This run uses the IHP SG13G2 PDK with a modified .lib file. The gates' delay, capacitance and power values were changed, so the results differ from those of the original IHP SG13G2. The other PDK files (.lef, .gds, wire RC) are unchanged.

### src/rtl/alu_mc_pkg.sv
// Shared definitions for the multi-cycle ALU: opcodes, FSM states, flag bit positions.
package alu_mc_pkg;

  localparam logic [3:0] OP_ADD = 4'h0;
  localparam logic [3:0] OP_SUB = 4'h1;
  localparam logic [3:0] OP_AND = 4'h2;
  localparam logic [3:0] OP_OR  = 4'h3;
  localparam logic [3:0] OP_XOR = 4'h4;
  localparam logic [3:0] OP_NOT = 4'h5;
  localparam logic [3:0] OP_SHL = 4'h6;
  localparam logic [3:0] OP_SHR = 4'h7;
  localparam logic [3:0] OP_ASR = 4'h8;
  localparam logic [3:0] OP_ADC = 4'h9;
  localparam logic [3:0] OP_SBC = 4'hA;
  localparam logic [3:0] OP_MUL = 4'hB;
  localparam logic [3:0] OP_DIV = 4'hC;

  typedef enum logic [1:0] {
    ST_IDLE    = 2'd0,
    ST_EXEC_MC = 2'd1,
    ST_DONE    = 2'd2
  } state_t;

  localparam int FLAG_Z = 0;
  localparam int FLAG_C = 1;
  localparam int FLAG_N = 2;
  localparam int FLAG_V = 3;

endpackage

### src/rtl/alu_mc_iter.sv
// Iterative engine for the multi-cycle ALU: shift-add unsigned multiplier, and a
// restoring unsigned divider when ALU_MC_DIV_EN is defined.
// The first iteration runs on the start cycle itself, so o_done is seen WIDTH-1
// cycles after i_start and the top can register the result one cycle later.
// {o_hi, o_lo} is the 2*WIDTH product; for divide o_lo is the quotient.
module alu_mc_iter
  import alu_mc_pkg::*;
#(
  parameter int WIDTH = 8
) (
  input  logic             clk,
  input  logic             rst,
  input  logic             i_start,
`ifdef ALU_MC_DIV_EN
  input  logic             i_div,
`endif
  input  logic [WIDTH-1:0] i_a,
  input  logic [WIDTH-1:0] i_b,
  output logic             o_done,
  output logic [WIDTH-1:0] o_hi,
  output logic [WIDTH-1:0] o_lo
);

  localparam int CNT_W = $clog2(WIDTH);

  logic             r_run;
  logic [CNT_W-1:0] r_cnt;
  logic [WIDTH-1:0] r_hi;
  logic [WIDTH-1:0] r_lo;
  logic [WIDTH-1:0] r_opnd;

  logic [WIDTH-1:0] w_hi;
  logic [WIDTH-1:0] w_lo;
  logic [WIDTH-1:0] w_opnd;
  logic [WIDTH:0]   w_sum;
  logic [WIDTH-1:0] w_nxt_hi;
  logic [WIDTH-1:0] w_nxt_lo;

  // On start the step operates on the fresh operands instead of the registers
  assign w_hi   = i_start ? '0  : r_hi;
  assign w_lo   = i_start ? i_a : r_lo;
  assign w_opnd = i_start ? i_b : r_opnd;

`ifdef ALU_MC_DIV_EN
  logic           r_div;
  logic           w_div;
  logic [WIDTH:0] w_trial;
  assign w_div = i_start ? i_div : r_div;
`endif

  // One iteration: add-and-shift-right for multiply, trial-subtract for divide
  always_comb begin
    w_sum    = {1'b0, w_hi} + (w_lo[0] ? {1'b0, w_opnd} : '0);
    w_nxt_hi = w_sum[WIDTH:1];
    w_nxt_lo = {w_sum[0], w_lo[WIDTH-1:1]};
`ifdef ALU_MC_DIV_EN
    w_trial = {w_hi, w_lo[WIDTH-1]} - {1'b0, w_opnd};
    if (w_div) begin
      if (!w_trial[WIDTH]) begin
        w_nxt_hi = w_trial[WIDTH-1:0];
        w_nxt_lo = {w_lo[WIDTH-2:0], 1'b1};
      end else begin
        w_nxt_hi = {w_hi[WIDTH-2:0], w_lo[WIDTH-1]};
        w_nxt_lo = {w_lo[WIDTH-2:0], 1'b0};
      end
    end
`endif
  end

  // Iteration down-counter and working registers; done at terminal count zero
  always_ff @(posedge clk) begin
    if (rst) begin
      r_run  <= 1'b0;
      r_cnt  <= '0;
      r_hi   <= '0;
      r_lo   <= '0;
      r_opnd <= '0;
`ifdef ALU_MC_DIV_EN
      r_div  <= 1'b0;
`endif
    end else if (i_start) begin
      r_run  <= 1'b1;
      r_cnt  <= CNT_W'(WIDTH - 1);
      r_hi   <= w_nxt_hi;
      r_lo   <= w_nxt_lo;
      r_opnd <= i_b;
`ifdef ALU_MC_DIV_EN
      r_div  <= i_div;
`endif
    end else if (r_run) begin
      if (r_cnt != '0) begin
        r_cnt <= r_cnt - 1'b1;
        r_hi  <= w_nxt_hi;
        r_lo  <= w_nxt_lo;
      end else begin
        r_run <= 1'b0;
      end
    end
  end

  assign o_done = r_run && (r_cnt == '0);
  assign o_hi   = r_hi;
  assign o_lo   = r_lo;

endmodule

### src/rtl/alu_mc.sv
// Multi-cycle ALU with valid/ready on both sides, registered result and a
// persistent Z/C/N/V flag register. Optional divide under ALU_MC_DIV_EN.
//
// state      | meaning
// -----------+-----------------------------------------------------------
// ST_IDLE    | ready for a request; single-cycle ops resolve on accept
// ST_EXEC_MC | multiply/divide iterating in alu_mc_iter
// ST_DONE    | result and flags presented, held until out_ready
module alu_mc
  import alu_mc_pkg::*;
#(
  parameter int WIDTH = 8
) (
  input  logic             clk,
  input  logic             rst,
  input  logic             in_valid,
  output logic             in_ready,
  input  logic [3:0]       op,
  input  logic [WIDTH-1:0] a,
  input  logic [WIDTH-1:0] b,
  output logic             out_valid,
  input  logic             out_ready,
  output logic [WIDTH-1:0] result,
  output logic             flag_z,
  output logic             flag_c,
  output logic             flag_n,
  output logic             flag_v,
  output logic             busy
);

  localparam int SH_W = $clog2(WIDTH);

  state_t           r_state;
  logic [3:0]       r_op;
  logic [WIDTH-1:0] r_result;
  logic [3:0]       r_flags;
  logic             r_out_valid;

  logic             w_is_iter;
  logic             w_it_start;
  logic             w_it_done;
  logic [WIDTH-1:0] w_it_hi;
  logic [WIDTH-1:0] w_it_lo;
  logic             w_cin;
  logic [SH_W-1:0]  w_sh;
  logic [WIDTH:0]   w_add;
  logic [WIDTH:0]   w_sub;
  logic [WIDTH:0]   w_shl;
  logic [WIDTH:0]   w_shr;
  logic [WIDTH:0]   w_asr;
  logic [WIDTH-1:0] w_res;
  logic             w_c;
  logic             w_v;
  logic [3:0]       w_flags;

`ifdef ALU_MC_DIV_EN
  logic r_b_zero;
  assign w_is_iter = (op == OP_MUL) || (op == OP_DIV);
`else
  assign w_is_iter = (op == OP_MUL);
`endif

  assign w_it_start = (r_state == ST_IDLE) && in_valid && w_is_iter;

  alu_mc_iter #(.WIDTH(WIDTH)) u_iter (
    .clk     (clk),
    .rst     (rst),
    .i_start (w_it_start),
`ifdef ALU_MC_DIV_EN
    .i_div   (op == OP_DIV),
`endif
    .i_a     (a),
    .i_b     (b),
    .o_done  (w_it_done),
    .o_hi    (w_it_hi),
    .o_lo    (w_it_lo)
  );

  // Carry-chained ops pull in the stored C flag; the extra MSB is carry/borrow
  assign w_cin = ((op == OP_ADC) || (op == OP_SBC)) && r_flags[FLAG_C];
  assign w_sh  = b[SH_W-1:0];
  assign w_add = {1'b0, a} + {1'b0, b} + {{WIDTH{1'b0}}, w_cin};
  assign w_sub = {1'b0, a} - {1'b0, b} - {{WIDTH{1'b0}}, w_cin};
  // Guard bit on the far side of each shift catches the last bit shifted out
  assign w_shl = {1'b0, a} << w_sh;
  assign w_shr = {a, 1'b0} >> w_sh;
  assign w_asr = $signed({a, 1'b0}) >>> w_sh;

  // Next result and C/V: iterative result in EXEC_MC, otherwise from the live request
  always_comb begin
    w_res = '0;
    w_c   = 1'b0;
    w_v   = 1'b0;
    if (r_state == ST_EXEC_MC) begin
      case (r_op)
        OP_MUL: begin
          w_res = w_it_lo;
          w_c   = |w_it_hi;
        end
`ifdef ALU_MC_DIV_EN
        OP_DIV: begin
          w_res = w_it_lo;
          w_c   = r_b_zero;
        end
`endif
        default: ;
      endcase
    end else begin
      case (op)
        OP_ADD, OP_ADC: begin
          w_res = w_add[WIDTH-1:0];
          w_c   = w_add[WIDTH];
          w_v   = (a[WIDTH-1] == b[WIDTH-1]) && (w_add[WIDTH-1] != a[WIDTH-1]);
        end
        OP_SUB, OP_SBC: begin
          w_res = w_sub[WIDTH-1:0];
          w_c   = w_sub[WIDTH];
          w_v   = (a[WIDTH-1] != b[WIDTH-1]) && (w_sub[WIDTH-1] != a[WIDTH-1]);
        end
        OP_AND: w_res = a & b;
        OP_OR:  w_res = a | b;
        OP_XOR: w_res = a ^ b;
        OP_NOT: w_res = ~a;
        OP_SHL: begin
          w_res = w_shl[WIDTH-1:0];
          w_c   = w_shl[WIDTH];
        end
        OP_SHR: begin
          w_res = w_shr[WIDTH:1];
          w_c   = w_shr[0];
        end
        OP_ASR: begin
          w_res = w_asr[WIDTH:1];
          w_c   = w_asr[0];
        end
        default: ;
      endcase
    end
    w_flags         = '0;
    w_flags[FLAG_Z] = (w_res == '0);
    w_flags[FLAG_C] = w_c;
    w_flags[FLAG_N] = w_res[WIDTH-1];
    w_flags[FLAG_V] = w_v;
  end

  // Control FSM; result and flags are captured only on entry to DONE
  always_ff @(posedge clk) begin
    if (rst) begin
      r_state     <= ST_IDLE;
      r_op        <= OP_ADD;
      r_result    <= '0;
      r_flags     <= '0;
      r_out_valid <= 1'b0;
`ifdef ALU_MC_DIV_EN
      r_b_zero    <= 1'b0;
`endif
    end else begin
      case (r_state)
        ST_IDLE: begin
          if (in_valid) begin
            r_op <= op;
`ifdef ALU_MC_DIV_EN
            r_b_zero <= (b == '0);
`endif
            if (w_is_iter) begin
              r_state <= ST_EXEC_MC;
            end else begin
              r_state     <= ST_DONE;
              r_result    <= w_res;
              r_flags     <= w_flags;
              r_out_valid <= 1'b1;
            end
          end
        end
        ST_EXEC_MC: begin
          if (w_it_done) begin
            r_state     <= ST_DONE;
            r_result    <= w_res;
            r_flags     <= w_flags;
            r_out_valid <= 1'b1;
          end
        end
        ST_DONE: begin
          if (out_ready) begin
            r_state     <= ST_IDLE;
            r_out_valid <= 1'b0;
          end
        end
        default: r_state <= ST_IDLE;
      endcase
    end
  end

  assign in_ready  = (r_state == ST_IDLE);
  assign busy      = (r_state != ST_IDLE);
  assign out_valid = r_out_valid;
  assign result    = r_result;
  assign flag_z    = r_flags[FLAG_Z];
  assign flag_c    = r_flags[FLAG_C];
  assign flag_n    = r_flags[FLAG_N];
  assign flag_v    = r_flags[FLAG_V];

endmodule

### config.mk
export PLATFORM = ihp-sg13g2
export DESIGN_NAME = alu_mc
export DESIGN_NICKNAME = d
export VERILOG_FILES = /design/src/rtl/alu_mc_pkg.sv /design/src/rtl/alu_mc_iter.sv /design/src/rtl/alu_mc.sv
export SDC_FILE = /design/constraint.sdc
export NUM_CORES = 1
export LEC_CHECK = 0
export BUFFER_PORTS_ARGS = -buffer_cell sg13g2_buf_2
export CORE_UTILIZATION = 50
export DETAILED_ROUTE_END_ITERATION = 8
export LIB_FILES = /design/modified/sg13g2_stdcell_typ_1p20V_25C.lib
export PLACE_DENSITY_LB_ADDON = 0.12
export SLEW_MARGIN = 10
export SYNTH_ARGS = -nofsm -noshare
export SYNTH_HDL_FRONTEND = slang
export SYNTH_HIERARCHICAL = 1
export SYNTH_SLANG_ARGS = --single-unit
### constraint.sdc
create_clock -name clk -period 2.5 [get_ports clk]
set_input_delay 0.25 -clock clk [delete_from_list [all_inputs] [get_ports clk]]
set_output_delay 0.25 -clock clk [all_outputs]
set_load 0.005 [all_outputs]
### ihp-sg13g2_excerpts/config.mk
# Some lines of ihp-sg13g2/config.mk
# A value set with ?= is a default, which the design's own settings replace.
export DONT_USE_CELLS += \
sg13g2_lgcp_1 \
sg13g2_sighold \
sg13g2_slgcp_1 \
sg13g2_dfrbp_2
export MIN_ROUTING_LAYER    ?= Metal2
export MAX_ROUTING_LAYER    ?= Metal5
### ihp-sg13g2_excerpts/tech.lef
# Some lines of ihp-sg13g2/lef/sg13g2_tech.lef
LAYER Metal1
  TYPE ROUTING ;
  DIRECTION HORIZONTAL ;
  PITCH 0.42 ;
  WIDTH 0.16 ;
END Metal1
LAYER Metal2
  TYPE ROUTING ;
  DIRECTION VERTICAL ;
  PITCH 0.48 ;
  WIDTH 0.20 ;
END Metal2
LAYER Metal3
  TYPE ROUTING ;
  DIRECTION HORIZONTAL ;
  PITCH 0.42 ;
  WIDTH 0.20 ;
END Metal3
LAYER Metal4
  TYPE ROUTING ;
  DIRECTION VERTICAL ;
  PITCH 0.48 ;
  WIDTH 0.20 ;
END Metal4
LAYER Metal5
  TYPE ROUTING ;
  DIRECTION HORIZONTAL ;
  PITCH 0.42 ;
  WIDTH 0.20 ;
END Metal5
# Some lines of ihp-sg13g2/lef/sg13g2_stdcell.lef
SITE CoreSite
  CLASS CORE ;
  SIZE 0.48 BY 3.78 ;
END CoreSite
### ihp-sg13g2_excerpts/setRC.tcl
# Some lines of ihp-sg13g2/setRC.tcl
# Resistance in kohm and capacitance in pF, per um of wire. Final timing uses extracted values instead.
set_layer_rc -layer Metal2 -resistance 2.53519E-03 -capacitance 1.69121E-04
set_layer_rc -layer Metal3 -resistance 1.54329E-03 -capacitance 1.82832E-04
set_layer_rc -layer Metal4 -resistance 6.31424E-04 -capacitance 1.66454E-04
set_layer_rc -layer Metal5 -resistance 6.84051E-04 -capacitance 8.57431E-05
set_wire_rc -signal -resistance 2.07259E-03 -capacitance 1.73072E-04
set_wire_rc -clock -resistance 2.48603E-03 -capacitance 1.44812E-04
### ihp-sg13g2_excerpts/modified/cells.lib
/* Modified .lib (not the original IHP SG13G2 values) */
/* Excerpt of the modified library that the flow read. Cells: for some kinds of gate, the type with
   the most total area after synthesis of run 1. Some cells of the worst setup path after layout of
   run 1 are included. Some of that path's arcs have their delay table, with only the index points
   near the path's slews and loads. Where several tables fit an arc's edges, the slowest sets its
   delay; tables that set no delay on this path are left out. Further tables are examples, with
   their first few index points only. Other cells, attributes and tables are omitted. */
/* /design/modified/sg13g2_stdcell_typ_1p20V_25C.lib (modified) */
library (sg13g2_stdcell_typ_1p20V_25C) {
  delay_model : table_lookup;
  capacitive_load_unit (1,pf);
  leakage_power_unit : "1pW";
  time_unit : "1ns";
  voltage_unit : "1V";
  nom_voltage : 1.2;
  power_lut_template (POWER_7x7ds1) {
    variable_1 : input_transition_time;
    variable_2 : total_output_net_capacitance;
  }
  lu_table_template (TIMING_DELAY_7x7ds1) {
    variable_1 : input_net_transition;
    variable_2 : total_output_net_capacitance;
  }
  power_lut_template (passive_POWER_7x1ds1) {
    variable_1 : input_transition_time;
  }
  cell (sg13g2_a21oi_1) {
    area : 9.072;
    cell_leakage_power : 200.335;
    pin (Y) {
      direction : "output";
      function : "!((A1*A2)+B1)";
      internal_power () {
        related_pin : "B1";
        rise_power (POWER_7x7ds1) {
          index_1 ("0.0186, 0.0966");
          index_2 ("0.001, 0.0234, 0.039");
          values ( \
            "0.00264574, 0.00317362, 0.00312492", \
            "0.00257561, 0.00288001, 0.00293668" \
          );
        }
      }
    }
    pin (A1) {
      direction : "input";
      capacitance : 0.00370712;
      rise_capacitance : 0.00367268;
      fall_capacitance : 0.00374156;
    }
    pin (A2) {
      direction : "input";
      capacitance : 0.00375087;
      rise_capacitance : 0.00380786;
      fall_capacitance : 0.00369389;
    }
    pin (B1) {
      direction : "input";
      capacitance : 0.0035403;
      rise_capacitance : 0.00362702;
      fall_capacitance : 0.00345358;
    }
  }
  cell (sg13g2_a221oi_1) {
    area : 14.5152;
    pin (Y) {
      direction : "output";
      function : "!((A1*A2)+(B1*B2)+C1)";
      timing () {
        related_pin : "B2";
        timing_sense : negative_unate;
        timing_type : combinational;
        when : "(A1 * !A2 * B1 * !C1)";
        cell_rise (TIMING_DELAY_7x7ds1) {
          index_1 ("0.0966, 0.174");
          index_2 ("0.001, 0.0234, 0.039");
          values ( \
            "0.15807, 0.391604, 0.551204", \
            "0.182687, 0.422636, 0.582429" \
          );
        }
      }
    }
    pin (A1) {
      direction : "input";
      capacitance : 0.00364886;
      rise_capacitance : 0.00361774;
      fall_capacitance : 0.00367998;
    }
    pin (A2) {
      direction : "input";
      capacitance : 0.00369304;
      rise_capacitance : 0.00375243;
      fall_capacitance : 0.00363365;
    }
    pin (B1) {
      direction : "input";
      capacitance : 0.00359717;
      rise_capacitance : 0.00358694;
      fall_capacitance : 0.00360741;
    }
    pin (B2) {
      direction : "input";
      capacitance : 0.00371533;
      rise_capacitance : 0.00379486;
      fall_capacitance : 0.00363581;
    }
    pin (C1) {
      direction : "input";
      capacitance : 0.00351276;
      rise_capacitance : 0.00360805;
      fall_capacitance : 0.00341747;
    }
  }
  cell (sg13g2_and2_1) {
    area : 9.072;
    cell_leakage_power : 254.579;
    pin (X) {
      direction : "output";
      function : "(A*B)";
      timing () {
        related_pin : "A";
        timing_sense : positive_unate;
        timing_type : combinational;
        cell_rise (TIMING_DELAY_7x7ds1) {
          index_1 ("0.0186, 0.0966, 0.174");
          index_2 ("0.001, 0.0234, 0.039");
          values ( \
            "0.0437563, 0.0891541, 0.117998", \
            "0.0650016, 0.111042, 0.139836", \
            "0.0789433, 0.125529, 0.154472" \
          );
        }
      }
    }
    pin (A) {
      direction : "input";
      capacitance : 0.00259341;
      rise_capacitance : 0.00259526;
      fall_capacitance : 0.00259155;
    }
    pin (B) {
      direction : "input";
      capacitance : 0.00258684;
      rise_capacitance : 0.00264129;
      fall_capacitance : 0.00253239;
    }
  }
  cell (sg13g2_buf_1) {
    area : 7.2576;
    cell_leakage_power : 158.856;
    pin (X) {
      direction : "output";
      function : "A";
    }
    pin (A) {
      direction : "input";
      capacitance : 0.00212759;
      rise_capacitance : 0.00215517;
      fall_capacitance : 0.00210001;
    }
  }
  cell (sg13g2_buf_2) {
    area : 9.072;
    pin (X) {
      direction : "output";
      function : "A";
      timing () {
        related_pin : "A";
        timing_sense : positive_unate;
        timing_type : combinational;
        cell_rise (TIMING_DELAY_7x7ds1) {
          index_1 ("0.0186, 0.0966");
          index_2 ("0.001, 0.0468, 0.078");
          values ( \
            "0.0431726, 0.0971755, 0.130875", \
            "0.0720015, 0.126837, 0.160499" \
          );
        }
      }
    }
    pin (A) {
      direction : "input";
      capacitance : 0.0024621;
      rise_capacitance : 0.00250322;
      fall_capacitance : 0.00242099;
    }
  }
  cell (sg13g2_dfrbpq_1) {
    area : 48.9888;
    cell_leakage_power : 1378.39;
    pin (Q) {
      direction : "output";
      function : "IQ";
      timing () {
        related_pin : "CLK";
        timing_sense : non_unate;
        timing_type : rising_edge;
        cell_rise (TIMING_DELAY_7x7ds1) {
          index_1 ("0.0186, 0.0966, 0.174");
          index_2 ("0.001, 0.0234");
          values ( \
            "0.103166, 0.146227", \
            "0.127963, 0.171403", \
            "0.144904, 0.188265" \
          );
        }
      }
    }
    pin (CLK) {
      direction : "input";
      capacitance : 0.00384986;
      rise_capacitance : 0.0041274;
      fall_capacitance : 0.00352605;
      internal_power () {
        rise_power (passive_POWER_7x1ds1) {
          index_1 ("0.0186, 0.0966, 0.174");
          values ( \
            "0.0156865, 0.0151379, 0.0151754" \
          );
        }
      }
    }
    pin (D) {
      direction : "input";
      capacitance : 0.00197327;
      rise_capacitance : 0.00195925;
      fall_capacitance : 0.00198731;
    }
    pin (RESET_B) {
      direction : "input";
      capacitance : 0.00707046;
      rise_capacitance : 0.00708426;
      fall_capacitance : 0.00705895;
    }
    ff (IQ,IQN) {
      clear : "RESET_B'";
      clocked_on : "CLK";
      next_state : "D";
    }
  }
  cell (sg13g2_inv_1) {
    area : 5.4432;
    cell_leakage_power : 158.768;
    pin (Y) {
      direction : "output";
      function : "!(A)";
      timing () {
        related_pin : "A";
        timing_sense : negative_unate;
        timing_type : combinational;
        cell_rise (TIMING_DELAY_7x7ds1) {
          index_1 ("0.0186, 0.0966");
          index_2 ("0.001, 0.0234, 0.039");
          values ( \
            "0.0150122, 0.0619747, 0.09354", \
            "0.0290784, 0.0929867, 0.12581" \
          );
        }
      }
    }
    pin (A) {
      direction : "input";
      capacitance : 0.00278143;
      rise_capacitance : 0.00283162;
      fall_capacitance : 0.00273124;
    }
  }
  cell (sg13g2_mux2_1) {
    area : 18.144;
    cell_leakage_power : 509.922;
    pin (X) {
      direction : "output";
      function : "(!S*A0)+(S*A1)";
      timing () {
        related_pin : "A0";
        timing_sense : positive_unate;
        timing_type : combinational;
        cell_rise (TIMING_DELAY_7x7ds1) {
          index_1 ("0.0186, 0.0966, 0.174");
          index_2 ("0.001, 0.0234, 0.039");
          values ( \
            "0.0575442, 0.108982, 0.141314", \
            "0.0834113, 0.135091, 0.167494", \
            "0.101014, 0.153344, 0.185851" \
          );
        }
      }
    }
    pin (A0) {
      direction : "input";
      capacitance : 0.00305861;
      rise_capacitance : 0.00310531;
      fall_capacitance : 0.00301189;
    }
    pin (A1) {
      direction : "input";
      capacitance : 0.00317307;
      rise_capacitance : 0.00321959;
      fall_capacitance : 0.00312655;
    }
    pin (S) {
      direction : "input";
      capacitance : 0.00555534;
      rise_capacitance : 0.00560625;
      fall_capacitance : 0.00550443;
    }
  }
  cell (sg13g2_nand2_1) {
    area : 7.2576;
    cell_leakage_power : 109.682;
    pin (Y) {
      direction : "output";
      function : "!(A*B)";
      timing () {
        related_pin : "A";
        timing_sense : negative_unate;
        timing_type : combinational;
        cell_rise (TIMING_DELAY_7x7ds1) {
          index_1 ("0.0186, 0.0966");
          index_2 ("0.001, 0.0234");
          values ( \
            "0.0147667, 0.0564592", \
            "0.0284086, 0.0841834" \
          );
        }
      }
      internal_power () {
        related_pin : "B";
        rise_power (POWER_7x7ds1) {
          index_1 ("0.0186, 0.0966, 0.174");
          index_2 ("0.001, 0.0234");
          values ( \
            "0.00249359, 0.0026822", \
            "0.00229858, 0.00250818", \
            "0.0024473, 0.00242935" \
          );
        }
      }
    }
    pin (A) {
      direction : "input";
      capacitance : 0.00409802;
      rise_capacitance : 0.00415725;
      fall_capacitance : 0.00403879;
    }
    pin (B) {
      direction : "input";
      capacitance : 0.00422893;
      rise_capacitance : 0.00439636;
      fall_capacitance : 0.00406148;
    }
  }
  cell (sg13g2_nor2_1) {
    area : 7.2576;
    cell_leakage_power : 131.019;
    pin (Y) {
      direction : "output";
      function : "!(A+B)";
    }
    pin (A) {
      direction : "input";
      capacitance : 0.00346638;
      rise_capacitance : 0.00343389;
      fall_capacitance : 0.00349887;
    }
    pin (B) {
      direction : "input";
      capacitance : 0.00332773;
      rise_capacitance : 0.00341176;
      fall_capacitance : 0.00324369;
    }
  }
  cell (sg13g2_nor4_2) {
    area : 21.7728;
    pin (Y) {
      direction : "output";
      function : "!(A+B+C+D)";
      timing () {
        related_pin : "C";
        timing_sense : negative_unate;
        timing_type : combinational;
        cell_rise (TIMING_DELAY_7x7ds1) {
          index_1 ("0.174, 0.3294");
          index_2 ("0.001, 0.0468");
          values ( \
            "0.102242, 0.325195", \
            "0.120047, 0.363582" \
          );
        }
      }
    }
    pin (A) {
      direction : "input";
      capacitance : 0.00656512;
      rise_capacitance : 0.00648928;
      fall_capacitance : 0.00664096;
    }
    pin (B) {
      direction : "input";
      capacitance : 0.00651756;
      rise_capacitance : 0.00649778;
      fall_capacitance : 0.00653733;
    }
    pin (C) {
      direction : "input";
      capacitance : 0.00646615;
      rise_capacitance : 0.00649817;
      fall_capacitance : 0.00643413;
    }
    pin (D) {
      direction : "input";
      capacitance : 0.00630873;
      rise_capacitance : 0.0065193;
      fall_capacitance : 0.00609816;
    }
  }
  cell (sg13g2_o21ai_1) {
    area : 9.072;
    cell_leakage_power : 197.558;
    pin (Y) {
      direction : "output";
      function : "!((A1+A2)*B1)";
      timing () {
        related_pin : "B1";
        timing_sense : negative_unate;
        timing_type : combinational;
        when : "(!A1 * A2)";
        cell_fall (TIMING_DELAY_7x7ds1) {
          index_1 ("0.0966, 0.174, 0.3294");
          index_2 ("0.001, 0.0234, 0.039");
          values ( \
            "0.041055, 0.131924, 0.184109", \
            "0.0498852, 0.158926, 0.214651", \
            "0.0611828, 0.200565, 0.26582" \
          );
        }
      }
    }
    pin (A1) {
      direction : "input";
      capacitance : 0.003911;
      rise_capacitance : 0.00401845;
      fall_capacitance : 0.00380355;
    }
    pin (A2) {
      direction : "input";
      capacitance : 0.0038751;
      rise_capacitance : 0.00409195;
      fall_capacitance : 0.00365825;
    }
    pin (B1) {
      direction : "input";
      capacitance : 0.00372317;
      rise_capacitance : 0.00382756;
      fall_capacitance : 0.00361878;
    }
  }
  cell (sg13g2_or3_1) {
    area : 12.7008;
    cell_leakage_power : 309.684;
    pin (X) {
      direction : "output";
      function : "(A+B+C)";
      timing () {
        related_pin : "C";
        timing_sense : positive_unate;
        timing_type : combinational;
        cell_fall (TIMING_DELAY_7x7ds1) {
          index_1 ("0.0186, 0.0966");
          index_2 ("0.001, 0.0234");
          values ( \
            "0.0878592, 0.146141", \
            "0.110218, 0.169007" \
          );
        }
      }
    }
    pin (A) {
      direction : "input";
      capacitance : 0.00280177;
      rise_capacitance : 0.00281319;
      fall_capacitance : 0.00279035;
    }
    pin (B) {
      direction : "input";
      capacitance : 0.00272984;
      rise_capacitance : 0.00276953;
      fall_capacitance : 0.00269015;
    }
    pin (C) {
      direction : "input";
      capacitance : 0.00259533;
      rise_capacitance : 0.00269934;
      fall_capacitance : 0.00249132;
    }
  }
  cell (sg13g2_tiehi) {
    area : 7.2576;
    cell_leakage_power : 120.197;
    pin (L_HI) {
      direction : "output";
      function : "1";
    }
  }
  cell (sg13g2_xnor2_1) {
    area : 14.5152;
    cell_leakage_power : 469.388;
    pin (Y) {
      direction : "output";
      function : "!(A^B)";
      timing () {
        related_pin : "B";
        timing_sense : non_unate;
        timing_type : combinational;
        cell_rise (TIMING_DELAY_7x7ds1) {
          index_1 ("0.0186, 0.0966");
          index_2 ("0.0234, 0.039, 0.0648");
          values ( \
            "0.133355, 0.199972, 0.309954", \
            "0.160005, 0.226837, 0.336906" \
          );
        }
      }
    }
    pin (A) {
      direction : "input";
      capacitance : 0.00725211;
      rise_capacitance : 0.00729492;
      fall_capacitance : 0.00720929;
    }
    pin (B) {
      direction : "input";
      capacitance : 0.00656392;
      rise_capacitance : 0.0065914;
      fall_capacitance : 0.00653644;
    }
  }
}
# results with the modified .lib
======== After elaboration in Yosys (flattened, before gate mapping) ========
Cells that the tools add are included.
operators by class
  shift operators ......................... 3
  reductions and logical operators ........ 25
  eq/ne operators ......................... 22
  add/subtract/negate cells ............... 6
  multiplexer cells ....................... 42
  bitwise gates (word level) .............. 4
operator list
  kind                                            count
  2-to-1 mux 8 bit                                15
  case mux 8 bit (9 select lines)                 1
  == test 4 bit (second input constant)           5
  == test 4 x 3 -> 1 bit (second input constant)  4
  case mux 8 bit (2 select lines)                 1
  2-to-1 mux 4 bit                                3
  2-to-1 mux 1 bit                                10
  adder 8 x 8 -> 9 bit                            1
  adder 8 x 9 -> 9 bit                            1
  adder 9 x 1 -> 9 bit                            1
  2-to-1 mux 3 bit                                3
  left shift 8 x 3 -> 9 bit                       1
  >> shifter 9 x 3 -> 9 bit                       1
  >>> shifter 9 x 3 -> 9 bit                      1
  subtractor 8 x 8 -> 9 bit                       1
  subtractor 9 x 1 -> 9 bit                       1
  AND 8 bit                                       1
  == test 4 x 2 -> 1 bit (second input constant)  2
  zero test 8 bit                                 1
  2-to-1 mux 2 bit                                4
  inverter 8 bit                                  1
  OR 8 bit                                        1
  case mux 4 bit (2 select lines)                 1
  nonzero test 2 bit                              4
  other kinds (25)                                37
storage, ports and cells
  register bits after elaboration ......... 47
  input bits .............................. 24
  word-level logic and storage cells ...... 112

======== Logic depth before layout (Yosys ltp) ========
Gate-level depths: netlist of run 1.
  depth after elaboration ................. 11
  mapped depth ............................ 14

======== By module ========
Netlist of run 1, hierarchy kept.
modules (own cells, without submodules)
  module       sequential area each (um^2)  times used  area each (um^2)  cells an instance
  alu_mc       881.8                        1           5,741.6           524
  alu_mc_iter  1,371.7                      1           3,222.2           223

======== Worst setup path after synthesis of run 1 ========
OpenSTA, ideal clock, no wires.
  path type ............................... input to register
  start point ............................. input port op[0]
  end point ............................... register r_flags[0]
  cell stages on the path ................. 12
  path buffers ............................ 2
  path slack .............................. 890 ps
  setup time .............................. 82 ps
  data arrival time ....................... 1,528 ps
  cell sequence ........................... buf_16 xnor2_1 nor3_1 or3_1 a21o_1 buf_4 a221oi_1 nor4_1 nor4_2 o21ai_1 or4_1 o21ai_1
on the way
  word-level cells in the longest chain between the ends .. 10
ends and longest elaborated chain
  element                                                            line                         source
  from (decl)                                                        alu_mc.sv:18                 input logic [3:0] op,
  == test 4 bit                                                      alu_mc.sv:80, alu_mc.sv:109
  logical OR 1 bit                                                   alu_mc.sv:80                 assign w_cin = ((op == OP_ADC) || (op == OP_SBC)) && r_flags[FLAG_C];
  logical AND 1 bit                                                  alu_mc.sv:80
  subtractor 9 x 1 -> 9 bit or adder 9 x 1 -> 9 bit (tied branches)  alu_mc.sv:83, alu_mc.sv:82
  case mux 8 bit (9 select lines)                                    alu_mc.sv:109                case (op)
  2-to-1 mux 8 bit                                                   alu_mc.sv:94                 if (r_state == ST_EXEC_MC) begin
  zero test 8 bit                                                    alu_mc.sv:140                w_flags[FLAG_Z] = (w_res == '0);
  2-to-1 mux 4 bit                                                   alu_mc.sv:165                if (w_is_iter) begin
  2-to-1 mux 4 bit                                                   alu_mc.sv:160                if (in_valid) begin
  case mux 4 bit (2 select lines)                                    alu_mc.sv:158                case (r_state)
  to (signal assigned)                                               alu_mc.sv:170                r_flags <= w_flags;
  to (signal assigned)                                               alu_mc.sv:179                r_flags <= w_flags;
  to (decl)                                                          alu_mc.sv:36                 logic [3:0] r_flags;
Several ways; a longest one is shown, not always the timed one. The select of a mux whose other input is x is not followed.
A chain may end at the register's enable or synchronous reset.

======== Worst setup path in the final report of run 1 ========
  start point ............................. input port op[1]
  end point ............................... register r_flags[1]
on the way
  word-level cells in the longest chain between the ends .. 9
ends and longest elaborated chain
  element                                                            line
  == test 4 bit                                                      alu_mc.sv:80, alu_mc.sv:109
  logical OR 1 bit                                                   alu_mc.sv:80
  logical AND 1 bit                                                  alu_mc.sv:80
  subtractor 9 x 1 -> 9 bit or adder 9 x 1 -> 9 bit (tied branches)  alu_mc.sv:83, alu_mc.sv:82
  case mux 1 bit (5 select lines)                                    alu_mc.sv:109
  2-to-1 mux 1 bit                                                   alu_mc.sv:94
  2-to-1 mux 4 bit                                                   alu_mc.sv:165
  2-to-1 mux 4 bit                                                   alu_mc.sv:160
  case mux 4 bit (2 select lines)                                    alu_mc.sv:158
Several ways; a longest one is shown, not always the timed one. The select of a mux whose other input is x is not followed.

======== The excerpt's cells in the synthesized netlist of run 1 ========
cells by type
  cell type         count  area of all instances (um^2)
  dfrbpq_1          46     2,253.5
  nand2_1           115    834.6
  a21oi_1           81     734.8
  o21ai_1           68     616.9
  mux2_1            28     508.0
  nor2_1            68     493.5
  buf_1             48     348.4
  a221oi_1          17     246.8
  and2_1            20     181.4
  xnor2_1           12     174.2
  inv_1             28     152.4
  or3_1             6      76.2
  buf_2             5      45.4
  nor4_2            2      43.5
  tiehi             2      14.5
  other types (22)  201    2,239.6
  all cells         747    8,963.8

======== Cell delays on the worst setup path of the routed design of run 1 ========
Loads are pin plus wire capacitance. Wire resistance can move a delay away from a plain table lookup.
start of the path
  path type ............................... input to register
  input arrival ........................... 0.2500 ns
arcs
  cell type  timing arc  edge in and out  input wire delay (ns)  input slew (ns)  fanout  load capacitance (pF)  cell delay (ns)
  buf_2      A -> X      rise -> rise     0.0000                 0.0000           8       0.0453                 0.0879
  xnor2_1    B -> Y      rise -> rise     0.0006                 0.0774           5       0.0318                 0.1888
  nor3_1     B -> Y      rise -> fall     0.0008                 0.2090           3       0.0128                 0.0983
  or3_1      C -> X      fall -> fall     0.0001                 0.0664           3       0.0145                 0.1368
  a21o_1     A2 -> X     fall -> fall     0.0001                 0.0538           5       0.0286                 0.2219
  a221oi_1   B2 -> Y     fall -> rise     0.0004                 0.1167           4       0.0258                 0.4245
  a221oi_1   A1 -> Y     rise -> fall     0.0006                 0.4355           1       0.0104                 0.2698
  nor4_2     C -> Y      fall -> rise     0.0002                 0.2037           1       0.0057                 0.1289
  o21ai_1    B1 -> Y     rise -> fall     0.0001                 0.1002           1       0.0043                 0.0550
  a21o_1     A2 -> X     fall -> fall     0.0000                 0.0402           1       0.0040                 0.1367
end of the path
  data arrival time ....................... 2.0016 ns
  data required time ...................... 2.5950 ns
  path slack .............................. 0.5934 ns

# results with the modified .lib
==> results.sh, run 1 <==
export IMPL_achievable_frequency_ghz=0.524
export IMPL_leading_cell_types_in_the_layout_fill_and_taps_excluded="sg13g2_nand2_1, sg13g2_a21oi_1, sg13g2_nor2_1, sg13g2_o21ai_1, sg13g2_buf_1"
export IMPL_vdd_ir_drop_max_v=0.00323
export IMPL_starting_density_of_the_core_pct=50.8
export IMPL_min_period_over_period_pct=76.3
export IMPL_worst_setup_path_type="in2reg"
export IMPL_count_of_final_max_slew_check_failures=0
export IMPL_ys_flop_type="sg13g2_dfrbpq_1"
export IMPL_mostFrequentLayoutCell="sg13g2_nand2_1"
export IMPL_gr_usage_all_layers_pct=10.5
export IMPL_clk_insertion_delay_late_ps=170
export IMPL_htree_num_levels=3
export IMPL_routed_via_count=5644
export IMPL_finalHoldViolations=0
export IMPL_fin_util_pct=54.7
export IMPL_worstPathRequired_ps=2590
export IMPL_syn_cell_area_mm2=0.00896
export IMPL_worst_ep_arrival_time_ps=2000
export IMPL_metal3_layer_wire_length_in_the_routed_design_um=10300
export IMPL_clkSinkCount=46
export IMPL_clock_pin_slew_on_the_worst_setup_and_hold_paths_ps=40
export IMPL_routed_wl_um=22200
export IMPL_end_kind="flip-flop"
export IMPL_layout_nets=861
export IMPL_timing_hold_worst_endpoint="r_flags[0]"
export IMPL_num_antenna_cells=0
export IMPL_setup_reg_to_reg_worst_slack_ps=760
export IMPL_grt_pass1_vias=5459
export IMPL_pin_count=39
export IMPL_timing_critical_path_from_type="input pin"
export IMPL_leakage_uw=1.07
export IMPL_via_cell_ratio=6.74
export IMPL_cts_repair_resize_count=0
export IMPL_fanout_violations=0
export IMPL_num_tap_cells=0
export IMPL_die_area_mm2=0.0285
export IMPL_period_minus_slack_ps=1910
export IMPL_p_per_area_mw_per_mm2=238
export IMPL_average_wire_per_cell_in_the_routed_design_um=26.5
export IMPL_worst_slew_margin_rel_pct=82.6
export IMPL_detail_route_first_pass_iterations=5
export IMPL_post_cts_repair_setup_buffers=0
export IMPL_grt_start_max_net_pins=9
export IMPL_clockBufferDepth=2
export IMPL_grt_pass1_wl_um=35100
export IMPL_flip_flop_and_latch_count_after_synthesis=46
export IMPL_min_delay_start="r_flags[0]"
export IMPL_fillCellCount=1075
export IMPL_hold_buffer_count_at_cts=0
export IMPL_syn_to_final_growth_pct=7.63
export IMPL_antenna_found_initial=0
export IMPL_run_status="finished clean"
export IMPL_post_dp_hpwl_um=18100
export IMPL_cts_made_buffers=9
export IMPL_grt_overflow=0
export IMPL_synth_area_per_cell_um2=12.0
export IMPL_drt_iter0_drc=400
export IMPL_skew_ps=6.47
export IMPL_path_max_fanout=8
export IMPL_place_gp_congestion=0.550
export IMPL_synthCells=747
export IMPL_critical_r2r_capture="r_flags[1]"
export IMPL_core_mm2=0.0177
export IMPL_floorplan_die_height_um=169
export IMPL_drive_above_1_share_pct=7.05
export IMPL_yosysWarningCount=4
export IMPL_rr_startpoint="r_flags[1]"
export IMPL_drt_metal2_wl_um=10500
export IMPL_register_area_mm2=0.00225
export IMPL_multi_input_comb_area_mm2=0.00599
export IMPL_rows=35
export IMPL_hold_path_cell_count=2
export IMPL_dieWidth_um=169
export IMPL_max_cap_violations=0
export IMPL_hold_class="reg2reg"
export IMPL_least_margin_pin_slew_ps=436
export IMPL_cts_root_buffer="sg13g2_buf_4"
export IMPL_rsz0062_at_grt="no"
export IMPL_detailroute_wirelength_metal4_um=1280
export IMPL_post_route_drc_count=0
export IMPL_sequential_share_of_the_synthesized_area_pct=25.1
export IMPL_cts_tree="done"
export IMPL_port_buffers=38
export IMPL_setup_viol_count_final=0
export IMPL_tns_ps=0
export IMPL_reg2regPathDepth=9
export IMPL_drtAntennaViolNets=0
export IMPL_post_synth_num_cell_types=37
[synth_stat cells (20+ instances only)]
cell | number | area share (%)
sg13g2_and2_1 | 20 | 2.0
sg13g2_o21ai_1 | 68 | 6.9
sg13g2_nand2_1 | 115 | 9.3
sg13g2_a22oi_1 | 31 | 3.8
sg13g2_buf_1 | 48 | 3.9
sg13g2_nand3_1 | 25 | 2.5
sg13g2_a21oi_1 | 81 | 8.2
sg13g2_mux2_1 | 28 | 5.7
sg13g2_dfrbpq_1 | 46 | 25
sg13g2_inv_1 | 28 | 1.7
sg13g2_nor2b_1 | 32 | 3.2
sg13g2_nor2_1 | 68 | 5.5
[report_power, final]
part	switching [uW]	internal, uW
logic	270	182
clock network	206	168
registers	12.4	1450
total	489	1800
[per-stage QoR]
step | power [uW] | hold slack, ps | cells | setup slack (ps) | cell area, um2
floorplan | 1820 | 183 | 791 | 890 | 9280
global placement | 1920 | 192 | 826 | 543 | 9490
detailed placement | 1930 | 189 | 826 | 444 | 9490
CTS | 2300 | 191 | 837 | 630 | 9650
global route | 2370 | 183 | 837 | 479 | 9650
finish | 2290 | 199 | 837 | 593 | 9650
[flip-flops by register name (all words and copies together), names as in the netlist]
| name | flops |
|---|---|
| result | 7 |
| r_op | 4 |
| u_iter/r_run | 1 |
| u_iter/o_lo | 8 |
| r_flags | 4 |
| u_iter/r_opnd | 8 |
| r_state | 2 |
| u_iter/r_cnt | 3 |
| u_iter/o_hi | 8 |
| out_valid | 1 |
[critical path: stages]
cell and delay, ps:
sg13g2_buf_2 90, sg13g2_xnor2_1 190, sg13g2_nor3_1 100, sg13g2_or3_1 140
sg13g2_a21o_1 220, sg13g2_a221oi_1 420, sg13g2_a221oi_1 270, sg13g2_nor4_2 130
sg13g2_o21ai_1 60, sg13g2_a21o_1 140
[per-layer routing]
metal   part of all wire, %  vias to the layer above  GRT usage (%)
Metal3                   47                      225           17.3
Metal1                    -                     2767              -
Metal4                  5.8                        6          0.561
Metal5                 0.24                        -              0
Metal2                   47                     2646           25.2
[how the worst max path moves through the flow]
stage	startpoint	end	slack (ps)	cells past startpoint
6_report	op[1]	r_flags[1]	590	10
5_1_grt	op[1]	r_flags[1]	480	10
4_1_cts	b[0]	r_flags[1]	630	11
3_5_place_dp	b[0]	r_flags[1]	440	11
3_3_place_gp	op[1]	r_flags[1]	540	10
2_1_floorplan	op[0]	r_flags[0]	890	12
[area by class of cell]
class | count | area share [%]
Sequential cell | 46 | 23.4
Clock buffer | 11 | 1.65
Timing Repair Buffer | 95 | 7.86
Multi-Input combinational cell | 611 | 62.1
Tie cell | 46 | 3.46
Inverter | 28 | 1.58
[cells by family after synthesis]
| logic type | after synthesis | share of synthesized area, % |
|---|---|---|
| and+or+nand+nor | 352 | 33.8 |
| AOI/OAI and AO/OA | 213 | 23.9 |
| buffers and inverters | 88 | 7.87 |
| DFF | 46 | 25.1 |
| muxes | 30 | 6.52 |
| xor gates and xnor gates | 16 | 2.59 |
| other | 2 | 0.162 |
No activity file was read; power rests on OpenSTA's default activity.
==> inputs of run 2 (changes only) <==
==> constraint.sdc (replaced) <==
create_clock -name clk -period 1.85 [get_ports clk]
set_input_delay 0.185 -clock clk [delete_from_list [all_inputs] [get_ports clk]]
set_output_delay 0.185 -clock clk [all_outputs]
set_load 0.005 [all_outputs]
# results with the modified .lib
==> run 2 against run 1 <==
Largest power group unchanged; sequential share of layout area down 0.39 points; first-iteration DRC count up 14%; design area up 1.7%; largest cell class unchanged; final cell count up 2.6%; critical endpoint is now r_flags[0]; combinational power up 38%; register-to-register slack worse by 550 ps.
==> results.sh, run 2 (same netlist as run 1, synthesis figures left out) <==
export IMPL_run_status="finished clean"
export IMPL_placedInstanceArea_mm2=0.00965
export IMPL_port_buffers=38
export IMPL_max_cap_violations=0
export IMPL_cts_root_buffer="sg13g2_buf_4"
export IMPL_tns_ps=0
export IMPL_min_period_over_period_pct=88.9
export IMPL_end_kind="flip-flop"
export IMPL_post_dp_hpwl_um=18400
export IMPL_grt_pass1_vias=5482
export IMPL_clk_insertion_delay_late_ps=180
export IMPL_average_wire_per_cell_in_the_routed_design_um=26.2
export IMPL_critPathLaunch="r_flags[1]"
export IMPL_die_area_mm2=0.0285
export IMPL_crit_end="r_flags[0]"
export IMPL_worst_slew_margin_rel_pct=87.7
export IMPL_max_stage_delay_ps=190
export IMPL_critical_path_cell_chain="nand3b_1, nor2_1, a221oi_1, nor4_1, mux2_1, nor2_1, nor4_1, a22oi_1, or4_1, o21ai_1"
export IMPL_cts_repair_resize_count=0
export IMPL_worst_setup_path_type="reg2reg"
export IMPL_grt_pass1_wl_um=35400
export IMPL_rows=35
export IMPL_p_per_area_mw_per_mm2=317
export IMPL_finished_layout_cell_area_mm2=0.00981
export IMPL_pin_count=39
export IMPL_grt_overflow=0
export IMPL_syn_to_final_growth_pct=9.47
export IMPL_timing_critical_path_from_type="flip-flop"
export IMPL_mostFrequentLayoutCell="sg13g2_nand2_1"
export IMPL_critical_path_top_delay_family="simple AND/OR/NAND/NOR gates"
export IMPL_post_cts_repair_setup_buffers=0
export IMPL_via_cell_ratio=6.66
export IMPL_fanout_violations=0
export IMPL_critical_r2r_capture="r_flags[0]"
export IMPL_period_minus_slack_ps=1640
export IMPL_clockBufferDepth=2
export IMPL_num_antenna_cells=0
export IMPL_routed_wl_um=22500
export IMPL_drt_iter0_drc=458
export IMPL_crit_path_buffers_inverters=0
export IMPL_clkSinkCount=46
export IMPL_rr_startpoint="r_flags[1]"
export IMPL_drtAntennaViolNets=0
export IMPL_htree_num_levels=3
export IMPL_place_gp_congestion=0.501
export IMPL_cts_tree="done"
export IMPL_least_margin_pin_slew_ps=308
export IMPL_hold_buffer_count_at_cts=0
export IMPL_rsz0062_at_grt="no"
export IMPL_grt_start_max_net_pins=9
export IMPL_vdd_ir_drop_max_v=0.00466
export IMPL_routed_via_count=5723
export IMPL_critical_path_stages=10
export IMPL_worst_ep_arrival_time_ps=1740
export IMPL_layout_nets=883
export IMPL_drive_above_1_share_pct=7.22
export IMPL_setup_reg_to_reg_worst_slack_ps=210
export IMPL_leakage_uw=1.04
export IMPL_cts_made_buffers=9
export IMPL_setup_viol_count_final=0
export IMPL_critPathSlowestCell="sg13g2_a22oi_1"
export IMPL_design_power_total_uw=3110
export IMPL_skew_ps=5.48
export IMPL_count_of_final_max_slew_check_failures=0
export IMPL_post_route_drc_count=0
export IMPL_pre_cts_slack_ps=96.1
export IMPL_finalHoldViolations=0
export IMPL_gr_usage_all_layers_pct=10.6
export IMPL_fin_ws_ps=206
export IMPL_leading_cell_types_in_the_layout_fill_and_taps_excluded="sg13g2_nand2_1, sg13g2_a21oi_1, sg13g2_buf_1"
export IMPL_worstPathRequired_ps=1940
export IMPL_detail_route_first_pass_iterations=5
export IMPL_antenna_found_initial=0
export IMPL_finish_cell_count_without_fillers=859
export IMPL_reg2regPathDepth=10
export IMPL_floorplan_die_height_um=169
export IMPL_dieWidth_um=169
export IMPL_num_tap_cells=0
export IMPL_core_mm2=0.0177
export IMPL_starting_density_of_the_core_pct=50.8
export IMPL_path_max_fanout=5
export IMPL_clock_pin_slew_on_the_worst_setup_and_hold_paths_ps=40
export IMPL_achievable_frequency_ghz=0.608
export IMPL_dpl_cell_count=848
export IMPL_hold_class="in2reg"
## run 2: worst min-delay path by stage
stage / start / endpoint / slack, ps / depth (start not counted)
4_1_cts: out_ready / r_state[1] / 170 / 3
3_5_place_dp: r_flags[0] / r_flags[0] / 200 / 2
5_1_grt: out_ready / r_state[1] / 170 / 3
6_report: out_ready / r_state[1] / 180 / 3
2_1_floorplan: r_flags[0] / r_flags[0] / 180 / 2
3_3_place_gp: r_flags[0] / r_flags[0] / 190 / 2
## run 2: per-layer routing
metal	vias to the layer above	routed length [um]	GRT usage, %
Metal5	-	26	0
Metal2	2639	11000	26.7
Metal4	5	1510	0.417
Metal3	252	9960	16.7
Metal1	2827	-	-
## run 2: cell type report
type	instances	area, um2
clock buffers	11	160
fillers	1088	7840
repair buffers	117	924
flip-flops and latches	46	2250
inverters	28	152
tie cells	46	334
multi-input cells	611	5990
## run 2: stage by stage
stage	util (%)	hold WS, ps
2_1_floorplan	-	183
3_3_place_gp	54.7	191
3_5_place_dp	54.7	198
4_1_cts	55.6	169
5_1_grt	55.6	170
6_report	55.6	181
## run 2: where the power goes
part	switching (uW)	internal [uW]	total, uW
logic	370	255	625
clock network	281	226	509
registers	16.4	1960	1980
## run 2: worst min-delay path: cells and delay by family
family | cells | cell delay, ps
buffers and inverters | 1 | 50
AO/OA/AOI/OAI | 1 | 50
AND/OR/NAND/NOR | 1 | 50
==> inputs of run 3 (changes only) <==
--- a/config.mk
+++ b/config.mk
@@ -13,5 +13,4 @@
 export SLEW_MARGIN = 10
 export SYNTH_ARGS = -nofsm -noshare
 export SYNTH_HDL_FRONTEND = slang
-export SYNTH_HIERARCHICAL = 1
 export SYNTH_SLANG_ARGS = --single-unit
# results with the modified .lib
==> run 3 against run 2 <==
Core utilization rose by 3.4 points; worst hold slack worse by 42 ps; highest routed layer unchanged; register-to-register slack worse by 80 ps; clock power shrank 1%; area after synthesis down 7.0%; synthesized cell count fell by 7.8%; die area decreased by 5.6%; fmax decreased by 4.6%; wire length shrank 7.7%.
==> results.sh, run 3 <==
export IMPL_achievable_frequency_ghz=0.580
export IMPL_drive_above_1_share_pct=7.16
export IMPL_period_minus_slack_ps=1720
export IMPL_worst_setup_path_type="reg2reg"
export IMPL_core_mm2=0.0160
export IMPL_clockBufferDepth=2
export IMPL_finalHoldViolations=0
export IMPL_grt_pass1_vias=5083
export IMPL_metal3_layer_wire_length_in_the_routed_design_um=8850
export IMPL_sequential_share_of_the_synthesized_area_pct=27.0
export IMPL_worstPathRequired_ps=1950
export IMPL_clkSinkCount=46
export IMPL_post_synth_num_cell_types=29
export IMPL_drt_iter0_drc=362
export IMPL_leading_cell_types_in_the_layout_fill_and_taps_excluded="sg13g2_buf_1, sg13g2_nand2_1, sg13g2_nor2_1"
export IMPL_count_of_final_max_slew_check_failures=0
export IMPL_yosysWarningCount=1
export IMPL_fin_ws_ps=126
export IMPL_crit_end="r_flags[0]"
export IMPL_end_kind="flip-flop"
export IMPL_routed_wl_um=20800
export IMPL_ys_flop_type="sg13g2_dfrbpq_1"
export IMPL_setup_viol_count_final=0
export IMPL_cts_tree="done"
export IMPL_grt_pass1_wl_um=32700
export IMPL_top_layer="Metal5"
export IMPL_fanout_violations=0
export IMPL_antenna_found_initial=0
export IMPL_num_tap_cells=0
export IMPL_gr_usage_all_layers_pct=10.6
export IMPL_vdd_ir_drop_max_v=0.00525
export IMPL_netlist_area_leader_share_pct=27.0
export IMPL_cts_made_buffers=9
export IMPL_post_synth_top_count_cell="sg13g2_nand2_1"
export IMPL_finished_layout_cell_area_mm2=0.00946
export IMPL_rr_startpoint="r_flags[1]"
export IMPL_yosysTopAreaCell="sg13g2_dfrbpq_1"
export IMPL_skew_ps=6.69
export IMPL_clock_pin_slew_on_the_worst_setup_and_hold_paths_ps=40
export IMPL_mostFrequentLayoutCell="sg13g2_buf_1"
export IMPL_critical_r2r_capture="r_flags[0]"
export IMPL_via_cell_ratio=6.43
export IMPL_synth_area_per_cell_um2=12.1
export IMPL_post_route_drc_count=0
export IMPL_clk_insertion_delay_late_ps=180
export IMPL_pre_cts_slack_ps=-7.54
export IMPL_port_buffers=38
export IMPL_fillCellCount=962
export IMPL_starting_density_of_the_core_pct=52.0
export IMPL_layout_nets=848
export IMPL_hold_buffer_count_at_cts=0
export IMPL_p_per_area_mw_per_mm2=329
export IMPL_max_cap_violations=0
export IMPL_least_margin_pin_slew_ps=478
export IMPL_hold_class="in2reg"
export IMPL_synth_area_leaders="sg13g2_dfrbpq_1, sg13g2_a21oi_1, sg13g2_nand2_1"
export IMPL_run_status="finished clean"
export IMPL_min_period_over_period_pct=93.2
export IMPL_drt_metal2_wl_um=10700
export IMPL_detailroute_wirelength_metal4_um=1190
export IMPL_floorplan_die_height_um=164
export IMPL_routed_via_count=5299
export IMPL_finish_cell_count_without_fillers=824
export IMPL_timing_critical_path_from_type="flip-flop"
export IMPL_post_synth_most_frequent_cells="sg13g2_nand2_1, sg13g2_nor2_1, sg13g2_a21oi_1"
export IMPL_average_wire_per_cell_in_the_routed_design_um=25.2
export IMPL_post_dp_hpwl_um=16800
export IMPL_cts_root_buffer="sg13g2_buf_4"
export IMPL_htree_num_levels=3
export IMPL_flip_flop_and_latch_count_after_synthesis=46
export IMPL_syn_cell_area_mm2=0.00834
export IMPL_pin_count=39
export IMPL_leakage_uw=0.887
export IMPL_rsz0062_at_grt="yes"
export IMPL_dpl_cell_count=806
export IMPL_detail_route_first_pass_iterations=5
export IMPL_reg2regPathDepth=14
export IMPL_num_antenna_cells=0
export IMPL_die_area_mm2=0.0269
export IMPL_path_max_fanout=3
export IMPL_grt_start_max_net_pins=9
export IMPL_worst_slew_margin_rel_pct=80.9
export IMPL_grt_overflow=0
export IMPL_critPathLaunch="r_flags[1]"
export IMPL_dieWidth_um=164
export IMPL_placedInstanceArea_mm2=0.00924
export IMPL_drtAntennaViolNets=0
export IMPL_rows=33
export IMPL_syn_to_final_growth_pct=13.4
export IMPL_worst_ep_arrival_time_ps=1820
export IMPL_place_gp_congestion=0.514
export IMPL_setup_reg_to_reg_worst_slack_ps=130
export IMPL_synthCells=689
==> run 3: worst max-delay path, cell delays in order (launching register included) <==
cell	delay, ps
sg13g2_dfrbpq_2	140
sg13g2_nand3b_1	60
sg13g2_buf_4	70
sg13g2_or3_1	110
sg13g2_a221oi_1	170
sg13g2_buf_2	90
sg13g2_a221oi_1	90
sg13g2_a221oi_1	210
sg13g2_buf_2	100
sg13g2_buf_1	50
sg13g2_a21oi_1	50
sg13g2_xnor2_1	110
sg13g2_a221oi_1	170
sg13g2_and4_1	130
sg13g2_a21o_1	110
==> run 3: final cells by class <==
type	count	area [um2]	share of cell area (%)
multi-input combinational	551	5430	57.4
sequential	46	2260	23.8
timing repair buffer	147	1160	12.2
tie	46	334	3.53
clock buffer	11	160	1.69
inverter	23	125	1.32
==> run 3: worst min-delay path by stage <==
| stage | to | cells after the start | slack [ps] | start |
|---|---|---|---|---|
| final | result[1] | 2 | 140 | rst |
| after global routing | result[1] | 2 | 120 | rst |
| after CTS | result[1] | 2 | 120 | rst |
| after detailed placement | r_flags[3] | 2 | 190 | r_flags[3] |
| after global placement | r_flags[3] | 2 | 190 | r_flags[3] |
| after floorplan | r_flags[3] | 2 | 180 | r_flags[3] |
==> run 3: logic make-up (layout without fill, tap and decap cells) <==
logic type / count (synthesis) / in the layout / share of synthesized area, %
other: 1 / 46 / 0.0870
flip-flops: 46 / 46 / 27.0
AND/OR/NAND/NOR: 309 / 309 / 31.2
AO/OA/AOI/OAI: 184 / 184 / 22.1
XOR/XNOR: 25 / 25 / 4.35
multiplexers: 33 / 33 / 7.42
buffers and inverters: 91 / 181 / 7.81
==> run 3: power breakdown <==
| group | switching, uW | internal (uW) |
|---|---|---|
| clock | 277 | 226 |
| sequential | 18.8 | 1970 |
| combinational | 351 | 261 |
==> run 3: per-stage QoR <==
| stage | hold slack [ps] | util, % | TNS [ps] | power, uW |
|---|---|---|---|---|
| after floorplan | 183 | - | -229 | 2430 |
| after global placement | 189 | 57.6 | -12.7 | 2590 |
| after detailed placement | 190 | 57.6 | -7.54 | 2600 |
| after CTS | 124 | 58.6 | 0 | 3100 |
| after global routing | 115 | 59.0 | -29.4 | 3220 |
| final | 138 | 59.0 | 0 | 3110 |
==> run 3: repair_timing <==
action | 4_1_cts | 5_1_grt
setup endpoints to repair | 0 | 4
setup buffers | 0 | 7
gates resized for setup | 0 | 6
endpoints found under the hold margin | 0 | 0
==> run 3: routing by layer <==
| metal | global-route usage (%) | vias to the layer above |
|---|---|---|
| Metal1 | - | 2635 |
| Metal2 | 27.1 | 2442 |
| Metal5 | 0 | - |
| Metal3 | 16.0 | 218 |
| Metal4 | 0.289 | 4 |
